File: src/rtl/bg_rom_arbiter.sv
// ---------------------------------------------------------------------------
// bg_rom_arbiter
//
// Shares one synchronous background-ROM read port between the VGA display
// path and single-outstanding game-logic texel queries.
//
// During active video (blank=1) the display path owns the ROM. It scales
// DrawX/DrawY down to background texel coordinates and issues the address
// every cycle. A query is held pending until blanking (blank=0). It then
// takes exactly one ROM slot and is acknowledged two cycles later.
//
// Ports
//   vga_clk    : single clock
//   reset_n    : asynchronous active-low reset
//   DrawX/Y    : current pixel column / row (10 bits each)
//   blank      : 1 = active video (display priority), 0 = blanking
//   rom_addr   : registered 17-bit address to the shared ROM port
//   rom_q      : ROM palette index, valid one cycle after rom_addr
//   pix_index  : palette index for the display, 0 outside active video
//   pix_valid  : pix_index belongs to an active-video texel (blank delayed 2)
//   q_req      : query request, sampled only while idle
//   q_x/q_y    : query texel column / row (9 bits each)
//   q_busy     : query accepted and not yet acknowledged
//   q_ack      : one-cycle pulse, q_data/q_err valid
//   q_data     : queried palette index, held until the next ack
//   q_err      : query out of range (range-check build only, else 0)
//
// Build option
//   BG_QUERY_RANGE_CHECK_EN : when defined, out-of-range queries skip the ROM
//                             and ack on the next cycle with q_err=1, q_data=0.
// ---------------------------------------------------------------------------
module bg_rom_arbiter #(
    parameter int unsigned XDIM = 400,
    parameter int unsigned YDIM = 300,
    parameter int unsigned HRES = 640,
    parameter int unsigned VRES = 480
) (
    input  logic        vga_clk,
    input  logic        reset_n,
    input  logic [9:0]  DrawX,
    input  logic [9:0]  DrawY,
    input  logic        blank,
    output logic [16:0] rom_addr,
    input  logic [3:0]  rom_q,
    output logic [3:0]  pix_index,
    output logic        pix_valid,
    input  logic        q_req,
    input  logic [8:0]  q_x,
    input  logic [8:0]  q_y,
    output logic        q_busy,
    output logic        q_ack,
    output logic [3:0]  q_data,
    output logic        q_err
);

    localparam logic [1:0] ST_IDLE = 2'd0;
    localparam logic [1:0] ST_PEND = 2'd1;
    localparam logic [1:0] ST_READ = 2'd2;
    localparam logic [1:0] ST_CAP  = 2'd3;

    logic [1:0]  state;
    logic [8:0]  q_x_reg;
    logic [8:0]  q_y_reg;
    logic        blank_d1;
    logic [3:0]  q_data_reg;

    logic [31:0] disp_col;
    logic [31:0] disp_row;
    logic [16:0] disp_addr;
    logic [16:0] query_addr;
    logic        issue_query;
    logic [3:0]  cap_data;
    logic        cap_err;
    logic        q_oor;

    // Display scaling with 32-bit intermediates, truncated to the ROM width.
    always_comb begin
        disp_col = (32'(DrawX) * XDIM) / HRES;
        disp_row = (32'(DrawY) * YDIM) / VRES;
    end

    assign disp_addr  = 17'(disp_row * XDIM + disp_col);
    assign query_addr = 17'(32'(q_y_reg) * XDIM + 32'(q_x_reg));

    // A pending query only takes the port during blanking.
    assign issue_query = (state == ST_PEND) && !blank;

`ifdef BG_QUERY_RANGE_CHECK_EN
    logic q_oor_reg;

    assign q_oor    = (32'(q_x) >= XDIM) || (32'(q_y) >= YDIM);
    assign cap_data = q_oor_reg ? '0 : rom_q;
    assign cap_err  = q_oor_reg;

    always_ff @(posedge vga_clk or negedge reset_n) begin
        if (!reset_n) begin
            q_oor_reg <= 1'b0;
        end else if (state == ST_IDLE && q_req) begin
            q_oor_reg <= q_oor;
        end
    end
`else
    assign q_oor    = 1'b0;
    assign cap_data = rom_q;
    assign cap_err  = 1'b0;
`endif

    always_ff @(posedge vga_clk or negedge reset_n) begin
        if (!reset_n) begin
            state      <= ST_IDLE;
            q_x_reg    <= '0;
            q_y_reg    <= '0;
            rom_addr   <= '0;
            blank_d1   <= 1'b0;
            pix_valid  <= 1'b0;
            q_data_reg <= '0;
        end else begin
            blank_d1  <= blank;
            pix_valid <= blank_d1;
            // Display address is issued every cycle the query is not issuing,
            // so the display pipeline stays primed through blanking.
            rom_addr  <= issue_query ? query_addr : disp_addr;

            case (state)
                ST_IDLE: begin
                    if (q_req) begin
                        q_x_reg <= q_x;
                        q_y_reg <= q_y;
                        state   <= q_oor ? ST_CAP : ST_PEND;
                    end
                end
                ST_PEND: begin
                    if (!blank) begin
                        state <= ST_READ;
                    end
                end
                ST_READ: begin
                    state <= ST_CAP;
                end
                default: begin
                    q_data_reg <= cap_data;
                    state      <= ST_IDLE;
                end
            endcase
        end
    end

    // rom_q is already valid in CAP. It is forwarded during the ack cycle and
    // latched on the way out so q_data holds until the next ack.
    assign q_busy    = (state != ST_IDLE);
    assign q_ack     = (state == ST_CAP);
    assign q_data    = q_ack ? cap_data : q_data_reg;
    assign q_err     = q_ack & cap_err;
    assign pix_index = pix_valid ? rom_q : '0;

endmodule

File: config.mk
export PLATFORM = asap7
export DESIGN_NAME = bg_rom_arbiter
export DESIGN_NICKNAME = d
export VERILOG_FILES = /design/src/rtl/bg_rom_arbiter.sv
export SDC_FILE = /design/constraint.sdc
export NUM_CORES = 1
export LEC_CHECK = 0
export BUFFER_PORTS_ARGS = -buffer_cell BUFx2_ASAP7_75t_R
export CAP_MARGIN = 20
export CORE_ASPECT_RATIO = 1.2
export CORE_MARGIN = 1
export CORE_UTILIZATION = 60
export CORNER = TC
export CTS_BUF_LIST = BUFx8_ASAP7_75t_R BUFx16f_ASAP7_75t_R
export DETAILED_ROUTE_END_ITERATION = 10
export PLACE_DENSITY = 0.9
export SLEW_MARGIN = 10
export SYNTH_ARGS = -nofsm -noshare
export SYNTH_HDL_FRONTEND = slang
export SYNTH_SLANG_ARGS = --single-unit
File: constraint.sdc
# times in ps, capacitances in fF
create_clock -name vga_clk -period 1820 [get_ports vga_clk]
set_clock_uncertainty 5 [all_clocks]
set_input_delay 182 -clock vga_clk [delete_from_list [all_inputs] [get_ports vga_clk]]
set_output_delay 182 -clock vga_clk [all_outputs]
set_load 2 [all_outputs]
**Word-level counts from Yosys, hierarchy flattened**

Index checks and enable logic that the tools add are counted.

- Memory bits (read-only): 0
- Latch bits: 0
- Flip-flop bits (word level): 43
- Memories: 0
- Memory bits (writable): 0

- Equal/unequal tests: 5
- Multipliers: 4
- $add $sub $neg: 2
- Bitwise logic cells: 0
- $lt $le $gt $ge: 0
- Shift-type cells: 0
- Div/mod/pow operators: 2
- Mux-type cells: 6
- Reductions and logical operators: 7

Operators with widths:

| operator | number |
|---|---|
| divider 19 x 10 -> 32 bit (second input constant) | 1 |
| divider 19 x 9 -> 32 bit (second input constant) | 1 |
| multiplier 32 x 5 -> 13 bit (second input constant) | 1 |
| adder 17 bit | 1 |
| adder 17 x 9 -> 17 bit | 1 |
| multiplier 10 x 7 -> 17 bit (second input constant) | 1 |
| 2-to-1 mux 17 bit | 1 |
| multiplier 10 x 5 -> 15 bit (second input constant) | 1 |
| multiplier 9 x 5 -> 13 bit (second input constant) | 1 |
| 2-to-1 mux 4 bit | 2 |
| one-hot mux 2 bit (3 select lines) | 1 |
| equality test 2 bit (second input constant) | 2 |
| 2-to-1 mux 2 bit | 2 |
| inequality test 2 bit (second input constant) | 2 |
| AND reduction 2 bit | 2 |
| OR reduction 3 bit | 1 |
| equality test 2 x 1 -> 1 bit (second input constant) | 1 |
| logical NOT 2 bit | 1 |
| nonzero test 2 bit | 1 |
| logical AND 1 bit | 1 |
| logical NOT 1 bit | 1 |

**Depth between registers and ports, before layout**

Gate-level depths: netlist of the first run.

- Word-level depth: 5
- Depth in mapped cells: 43
- Mapped depth without buffers: 39

**Worst setup path after synthesis of the first run**

No wires, ideal clock.

- Path kind: in2reg
- Start: input DrawY[5]
- End: register rom_addr[16]
- Data arrival time: 1619.1 ps
- Setup slack: 174.2 ps
- Data required time: 1793.3 ps
- Stages: 38
- Setup time: 21.7 ps
- Cells stage by stage: BUFx4f > INVx1 > FAx1 > XOR2x2 > FAx1 > XOR2x2 > AND3x1 > OA21x2 > AO21x2 > OA21x2 > OR5x1 > OR4x2 > OR2x6 > AO21x2 > OA21x2 > BUFx6f > XNOR2x1 > OA211x2 > [2 not listed] > AO211x2 > AOI211x1 > XNOR2x1 > OR3x2 > AO221x1 > OA21x2 > BUFx2 > OR4x1 > XNOR2x2 > XNOR2x2 > FAx1 > OR3x1 > OA211x2 > OA211x2 > OR3x2 > NOR3x1 > AO31x2 > AND4x2

- Longest elaborated chain between the ends: 5

Ends and longest elaborated chain:

| what | RTL line | source |
|---|---|---|
| start: declaration | 41 | `input logic [9:0] DrawY,` |
| multiplier 10 x 7 -> 17 bit | 79 | `disp_row = (32'(DrawY) * YDIM) / VRES;` |
| divider 19 x 9 -> 32 bit | 79 |  |
| multiplier 32 x 5 -> 13 bit | 82 | `assign disp_addr = 17'(disp_row * XDIM + disp_col);` |
| adder 17 bit | 82 |  |
| 2-to-1 mux 17 bit | 122 | `rom_addr <= issue_query ? query_addr : disp_addr;` |
| end signal: assignment | 122 |  |
| end: declaration | 43 | `output logic [16:0] rom_addr,` |

No other way between the ends.
A chain may end at the register's enable or synchronous reset.

**Final worst setup path of the first run**

- Start: input DrawY[5]
- End: register rom_addr[15]

Same word-level chain as after synthesis.

==> run_results.csv, run 1 <==
group,metric,value,unit
run_status,outcome,"completed",
floorplan,dieWidth,15.4,um
floorplan,core,213,um2
worst_setup_path,crit_path_start_kind,"input port",
layout,layout_commonest_cell,"AO21x1",
drt,drt_wl_total,2350,um
min_path,whs_path_depth,1,
job,maxCapViolCount,0,
worst_setup_path,critPathBufInv,4,
layout,largest_reg_flops,17,
layout,final_cell_mix,"AO21x1, INVx1, XNOR2x2",
min_path,hold_class,"reg2reg",
worst_setup_path,critPathMaxStageDelay,105,ps
layout,diodes,0,
clocking,htreeDepth,2,
place,place_inst,1294,
worst_setup_path,timing.critical_path.from,"DrawY[5]",
place,place_congestion,0.576,
grt,track_usage,10.1,%
floorplan,rows,59,
grt,overflow,0,
synth,yosys_most_used_dff,"DFFASRHQNx1",
clocking,clkSlewWorstSetupHoldPaths,19,ps
worst_setup_path,arrival,1753,ps
synth,syn_inst,1108,
worst_setup_path,worst-path-stages,38,
synth,ys_seq_elements,43,
min_path,min_from,"blank_d1",
floorplan,dieArea,280,um2
timing,finalSetupTns,0,ps
clocking,cts_resized,0,
drt,drt.antenna.violating_nets,0,
worst_setup_path,reg2reg_depth,21,
synth,syn_avg_cell_area,0.117,um2
worst_setup_path,endpoint_kind,"flop",
layout,finalInstanceArea,138,um2
place,hpwlAfterDp,1960,um
clocking,clkLatencyLatePin,50,ps
drt,first_pass_iters,4,
worst_setup_path,crit_family,"compound AO/OA/AOI/OAI gates",
synth,syn-cell-area,130,um2
synth,yosysSeqAreaShare,12.5,%
worst_setup_path,critPathRequiredTime,1846,ps
timing,fin_crit_sh,94.9,%
clocking,cts_setup_buffers,0,
worst_setup_path,crit_fanout,12,
layout,drive_gt1_share,37.4,%
timing,relSlewSlack,18.0,%
timing,hold_violations,0,
clocking,cts_max_path_buffers,2,
timing,max_freq,579,MHz
synth,async_flop_share,100,%
drt,drt-vias-per-instance,7.67,
timing,final.min_clock_period,1727,ps
grt,grt_max_degree,44,
place,dpl_cell_area,137,um2
place,io_buffers,73,
timing,tightest_slew,262,ps
grt,grt_pass1_vias,9137,
drt,wl_per_cell,1.81,um
timing,drv_slew,0,
synth,yosysWarnings,1,
synth,synth_cell_types,50,
clocking,root_buffer,"BUFx8",
clocking,holdBufCountCts,0,
drt,dr_total_vias,9989,
floorplan,pin_count,75,
layout,synthToLayoutAreaGrowth,6.20,%
clocking,cts_sinks,43,
floorplan,initial_core_util,61.0,%
timing,finalSetupViolCount,0,
worst_setup_path,reg2reg_from,"q_y_reg[1]",
layout,finish.cell_count_without_fillers,1302,
worst_setup_path,critPathKind,"in2reg",
timing,rsz0062_at_grt,"false",
clocking,cts_buffers,5,
worst_setup_path,crit_slowest_cell,"FAx1",
clocking,cts_tree,"built",
grt,grt_pass1_wl,3960,um
layout,nets,1259,
drt,initialDrtViolationCount,183,
floorplan,die_y,18.1,um
drt,drcViolationCount,0,
## metrics by stage
step / hold slack (ps) / utilization [%] / setup WS [ps]
2_1_floorplan: 41.6 / - / 174
3_3_place_gp: 42.1 / 64.2 / 92.0
3_5_place_dp: 45.0 / 64.2 / 51.0
4_1_cts: 42.9 / 64.8 / 105
5_1_grt: 43.6 / 64.8 / 44.4
6_report: 42.8 / 64.8 / 92.6
## cell usage after synthesis (3+ instances only)
| cell type | instances | area share [%] |
|---|---|---|
| OR3x1 | 42 | 2.8 |
| OAI21x1 | 35 | 3.1 |
| XNOR2x2 | 85 | 10 |
| AND3x1 | 63 | 4.2 |
| NAND2x1 | 70 | 4.7 |
| OR2x2 | 16 | 1.1 |
| AO31x2 | 3 | 0.54 |
| DFFASRHQNx1 | 43 | 13 |
| AOI221x1 | 6 | 0.94 |
| NAND3x1 | 6 | 0.74 |
| BUFx3 | 3 | 0.20 |
| OA21x2 | 64 | 5.0 |
| FAx1 | 30 | 4.7 |
| AO221x1 | 13 | 1.5 |
| OAI22x1 | 5 | 0.56 |
| AND5x1 | 5 | 0.45 |
| INVx1 | 97 | 3.3 |
| OA31x2 | 6 | 1.0 |
| AOI211x1 | 7 | 0.94 |
| OR4x1 | 11 | 0.86 |
| MAJx2 | 18 | 1.8 |
| NOR3x1 | 7 | 0.86 |
| AO22x1 | 7 | 0.71 |
| AO32x1 | 14 | 1.3 |
| OA211x2 | 23 | 2.1 |
| AO211x2 | 13 | 2.3 |
| AND2x2 | 81 | 5.4 |
| AOI21x1 | 23 | 2.1 |
| BUFx6f | 3 | 0.34 |
| BUFx2 | 42 | 2.4 |
| AO21x1 | 126 | 8.5 |
| OA22x2 | 5 | 0.56 |
| AOI22x1 | 6 | 0.67 |
| OR5x1 | 4 | 0.36 |
| NOR2x1 | 60 | 4.0 |
| AND4x1 | 14 | 1.1 |
| XOR2x2 | 35 | 4.3 |
## metal layers
layer	global-route usage, %	vias up	routed length, um
M4	0.861	46	167
M6	0	0	0
M7	0	-	0
M3	24.0	500	1330
M1	-	3942	-
M2	21.5	5501	805
M5	1.84	0	47
## cells by family after synthesis
| group | count (synthesis) | synth area share [%] |
|---|---|---|
| AND/OR/NAND/NOR | 385 | 27.2 |
| flip-flops | 43 | 12.5 |
| AO/OA/AOI/OAI | 360 | 32.2 |
| XOR/XNOR | 123 | 15.2 |
| adder cells (fa/ha/maj) | 48 | 6.52 |
| buffers and inverters | 147 | 6.29 |
| other | 2 | 0.0672 |
## worst reg2reg max path, delay by kind of cell (launching register included)
family | cells | stage delay (ps)
fa+ha+maj | 5 | 142
xor+xnor | 5 | 187
compound gates | 3 | 68
buf+inv | 4 | 92
simple gates | 4 | 123
flops | 1 | 95
## path summary, 6_finish.rpt
check	endpoint	slack, ps
worst max-delay path	rom_addr[15]	93
worst min-delay path	pix_valid	43
worst max register to register	rom_addr[16]	1090
worst min register to register	pix_valid	43
max in group asynchronous	rom_addr[16]	1607
min in group asynchronous	q_data_reg[0]	160
## final cells by class
class	instances	area, um2
clock buffers	5	0.875
clock inverters	3	0.292
fillers	1088	75.1
inverters	98	4.30
multi-input cells	916	106
flip-flops and latches	43	16.3
well taps	118	3.44
tie cells	44	1.92
repair buffers	75	5.50
Power of run 1 is not shown: default switching activity piles up to over one toggle a cycle in this logic, so the estimate is an artifact.
==> inputs of run 2 (changes only) <==
==> constraint.sdc (replaced) <==
# times in ps, capacitances in fF
create_clock -name vga_clk -period 1799 [get_ports vga_clk]
set_clock_uncertainty 5 [all_clocks]
set_input_delay 179.9 -clock vga_clk [delete_from_list [all_inputs] [get_ports vga_clk]]
set_output_delay 179.9 -clock vga_clk [all_outputs]
set_load 2 [all_outputs]
==> run_results.csv, run 2 (synthesis gave the netlist of run 1 again) <==
group,metric,value,unit
clocking,cts_buffers,5,
worst_setup_path,critPathRequiredTime,1837,ps
floorplan,pin_count,75,
layout,drive_gt1_share,37.4,%
timing,drv_slew,0,
layout,nets,1259,
clocking,clkSlewWorstSetupHoldPaths,18,ps
worst_setup_path,endpoint_kind,"flop",
drt,drt-vias-per-instance,7.75,
grt,grt_pass1_vias,9359,
layout,layout_commonest_cell,"AO21x1",
timing,hold_slack,44.0,ps
place,place_congestion,0.582,
layout,synthToLayoutAreaGrowth,6.25,%
clocking,root_buffer,"BUFx8",
grt,grt_max_degree,44,
worst_setup_path,critPathMaxStageDelay,105,ps
place,hpwlAfterDp,1950,um
run_status,outcome,"completed",
clocking,cts_max_path_buffers,2,
worst_setup_path,crit_fanout,10,
timing,rsz0062_at_grt,"false",
timing,max_freq,589,MHz
layout,largest_reg_flops,17,
job,maxCapViolCount,0,
drt,drt_wl_total,2350,um
grt,track_usage,10.1,%
clocking,holdBufCountCts,0,
floorplan,rows,59,
min_path,hold_class,"reg2reg",
timing,hold_violations,0,
floorplan,initial_core_util,61.0,%
worst_setup_path,crit_path_start_kind,"input port",
worst_setup_path,crit_slowest_cell,"FAx1",
clocking,cts_setup_buffers,0,
drt,drt.antenna.violating_nets,0,
worst_setup_path,critPathKind,"in2reg",
clocking,cts_tree,"built",
timing,tightest_slew,268,ps
clocking,clkLatencyLatePin,49,ps
timing,final.min_clock_period,1698,ps
grt,grt_pass1_wl,3990,um
drt,first_pass_iters,4,
clocking,cts_resized,0,
worst_setup_path,arrival,1736,ps
worst_setup_path,crit_top_cell,"OA21x2",
floorplan,dieArea,280,um2
drt,initialDrtViolationCount,322,
timing,finalSetupTns,0,ps
drt,drcViolationCount,0,
timing,finalSetupViolCount,0,
floorplan,core,213,um2
floorplan,dieWidth,15.4,um
layout,diodes,0,
layout,fillers,1083,
clocking,htreeDepth,2,
place,io_buffers,73,
timing,fin_crit_sh,94.4,%
floorplan,die_y,18.1,um
layout,final_cell_mix,"AO21x1, INVx1, XNOR2x2",
drt,dr_total_vias,10087,
clocking,cts_sinks,43,
timing,relSlewSlack,16.3,%
grt,overflow,0,
drt,wl_per_cell,1.80,um
-- run 2: worst max-delay path: cells and delay by family --
kind	cells	cell delay (ps)
and+or+nand+nor	12	434
adders and majority gates	3	253
buffers and inverters	2	64
AOI/OAI and AO/OA	16	600
xor gates and xnor gates	4	196
-- run 2: layout make-up --
cell class	instances	area (um2)	share of cell area [%]
Clock buffer	6	1.05	0.759
Clock inverter	2	0.190	0.137
Inverter	98	4.30	3.11
Multi-Input combinational cell	916	106	76.3
Sequential cell	43	16.3	11.8
Tap cell	118	3.44	2.49
Tie cell	44	1.92	1.39
Timing Repair Buffer	75	5.50	3.98
-- run 2: per-layer routing --
layer  track usage, %  wire length [um]
M7                  0                 0
M6                  0                 0
M5               2.25                60
M4              0.819               174
M3               23.8              1330
M2               21.5               783
-- run 2: worst paths after layout --
path                            startpoint            end  slack, ps  cells past startpoint
worst max-delay path              DrawY[5]   rom_addr[16]        101                     37
worst min-delay path              blank_d1      pix_valid         44                      1
worst max register to register  q_y_reg[1]   rom_addr[16]       1060                     21
worst min register to register    blank_d1      pix_valid         44                      1
max in group asynchronous          reset_n   rom_addr[11]       1594                      1
min in group asynchronous          reset_n  q_data_reg[3]        158                      1
-- run 2: stage by stage --
step           util (%)  area (um2)  instances  worst slack, ps
2_1_floorplan         -         132       1150              155
3_3_place_gp       64.2         137       1294             87.5
3_5_place_dp       64.2         137       1294             57.7
4_1_cts            64.8         138       1302              110
5_1_grt            64.8         138       1302             57.5
6_report           64.8         138       1302              101
Power of run 2 is left out for the same reason.
==> inputs of run 3 (changes only) <==
--- a/config.mk
+++ b/config.mk
@@ -9,11 +9,12 @@
 export CAP_MARGIN = 20
 export CORE_ASPECT_RATIO = 1.2
 export CORE_MARGIN = 1
-export CORE_UTILIZATION = 60
+export CORE_UTILIZATION = 40
 export CORNER = TC
 export CTS_BUF_LIST = BUFx8_ASAP7_75t_R BUFx16f_ASAP7_75t_R
 export DETAILED_ROUTE_END_ITERATION = 10
-export PLACE_DENSITY = 0.9
+export HOLD_SLACK_MARGIN = 2.0
+export PLACE_DENSITY = 0.68
 export SLEW_MARGIN = 10
 export SYNTH_ARGS = -nofsm -noshare
 export SYNTH_HDL_FRONTEND = slang
==> run_results.csv, run 3 (synthesis gave the netlist of run 1 again) <==
group,metric,value,unit
clocking,htreeDepth,2,
drt,dr_total_vias,9743,
clocking,clkLatencyLatePin,50,ps
drt,drt_wl_total,2380,um
layout,final_cell_mix,"AO21x1, INVx1, XNOR2x2",
run_status,outcome,"completed",
job,maxCapViolCount,0,
drt,initialDrtViolationCount,252,
timing,hold_violations,0,
drt,drt.antenna.violating_nets,0,
worst_setup_path,critPathMaxStageDelay,108,ps
clocking,clkSlewWorstSetupHoldPaths,16,ps
timing,fin_crit_sh,94.4,%
layout,diodes,0,
place,dp_slack,55.9,ps
layout,layout_commonest_cell,"AO21x1",
layout,fillers,1650,
timing,final.min_clock_period,1698,ps
clocking,root_buffer,"BUFx8",
grt,track_usage,7.03,%
timing,relSlewSlack,40.6,%
timing,drv_slew,0,
layout,utilization,43.6,%
place,place_congestion,0.586,
timing,rsz0062_at_grt,"false",
grt,grt_pass1_wl,4030,um
layout,nets,1260,
place,io_buffers,73,
drt,first_pass_iters,4,
drt,wl_m3,1250,um
clocking,holdBufCountCts,0,
worst_setup_path,endpoint_kind,"flop",
drt,wl_per_cell,1.79,um
floorplan,initial_core_util,40.8,%
drt,drcViolationCount,0,
grt,overflow,0,
clocking,cts_buffers,5,
clocking,cts_resized,0,
layout,largest_reg_flops,17,
drt,drt-vias-per-instance,7.33,
timing,tightest_slew,190,ps
layout,drive_gt1_share,37.5,%
timing,max_freq,589,MHz
floorplan,dieArea,402,um2
worst_setup_path,crit_slowest_cell,"FAx1",
worst_setup_path,crit_top_cell,"OA21x2",
grt,grt_max_degree,44,
worst_setup_path,critPathRequiredTime,1838,ps
clocking,cts_setup_buffers,0,
worst_setup_path,crit_path_start_kind,"input port",
floorplan,core,319,um2
floorplan,dieWidth,18.5,um
min_path,hold_class,"reg2reg",
floorplan,die_y,21.8,um
place,place_inst,1321,
clocking,cts_max_path_buffers,2,
timing,finalSetupTns,0,ps
worst_setup_path,critPathKind,"in2reg",
floorplan,pin_count,75,
timing,fin_ws,101,ps
layout,finish.cell_count_without_fillers,1329,
clocking,cts_tree,"built",
worst_setup_path,arrival,1737,ps
timing,finalSetupViolCount,0,
clocking,cts_sinks,43,
drt,wl_m4,160,um
place,hpwlAfterDp,1990,um
layout,synthToLayoutAreaGrowth,6.90,%
worst_setup_path,crit_fanout,10,
drt,wl_m2,944,um
grt,grt_pass1_vias,9145,
floorplan,rows,72,
-- run 3: cell types whose count changed in the layout (fill, tap and decap cells not counted) --
cell and delta:
BUFx3 +1
-- run 3: path summary, 6_finish.rpt --
path | start | end | cells after the start | slack [ps]
max reg2reg | q_y_reg[1] | rom_addr[16] | 21 | 1079
min reg2reg | blank_d1 | pix_valid | 1 | 42
min in group asynchronous | reset_n | q_data_reg[3] | 1 | 157
max | DrawY[5] | rom_addr[16] | 37 | 101
max in group asynchronous | reset_n | rom_addr[13] | 1 | 1591
min | blank_d1 | pix_valid | 1 | 42
-- run 3: metrics by stage --
step | instance area [um2] | hold WS [ps]
after floorplan | 132 | 41.6
after CTS | 139 | 43.0
final | 139 | 42.1
after global routing | 139 | 44.8
after global placement | 138 | 41.8
after detailed placement | 138 | 43.5
-- run 3: critical path, delay by kind of cell --
kind	cells	cell delay [ps]
fa+ha+maj	3	255
simple gates	13	496
buf+inv	2	65
xor+xnor	4	180
compound gates	15	552
-- run 3: layout make-up --
class	count	area, um2	share of cell area (%)
Multi-Input combinational cell	916	106	75.9
Sequential cell	43	16.3	11.7
Timing Repair Buffer	76	5.58	4.01
Inverter	98	4.30	3.09
Tap cell	144	4.20	3.02
Tie cell	44	1.92	1.38
Clock buffer	6	1.05	0.755
Clock inverter	2	0.190	0.136
-- run 3: routing by layer --
layer | GRT usage, % | vias to the layer above | share of wire [%]
M7 | 0 | - | 0
M6 | 0 | 0 | 0
M5 | 0.908 | 0 | 1.3
M4 | 1.23 | 30 | 6.7
M3 | 15.1 | 342 | 52
M2 | 16.6 | 5426 | 40
M1 | - | 3945 | -
Power of run 3 is left out for the same reason.
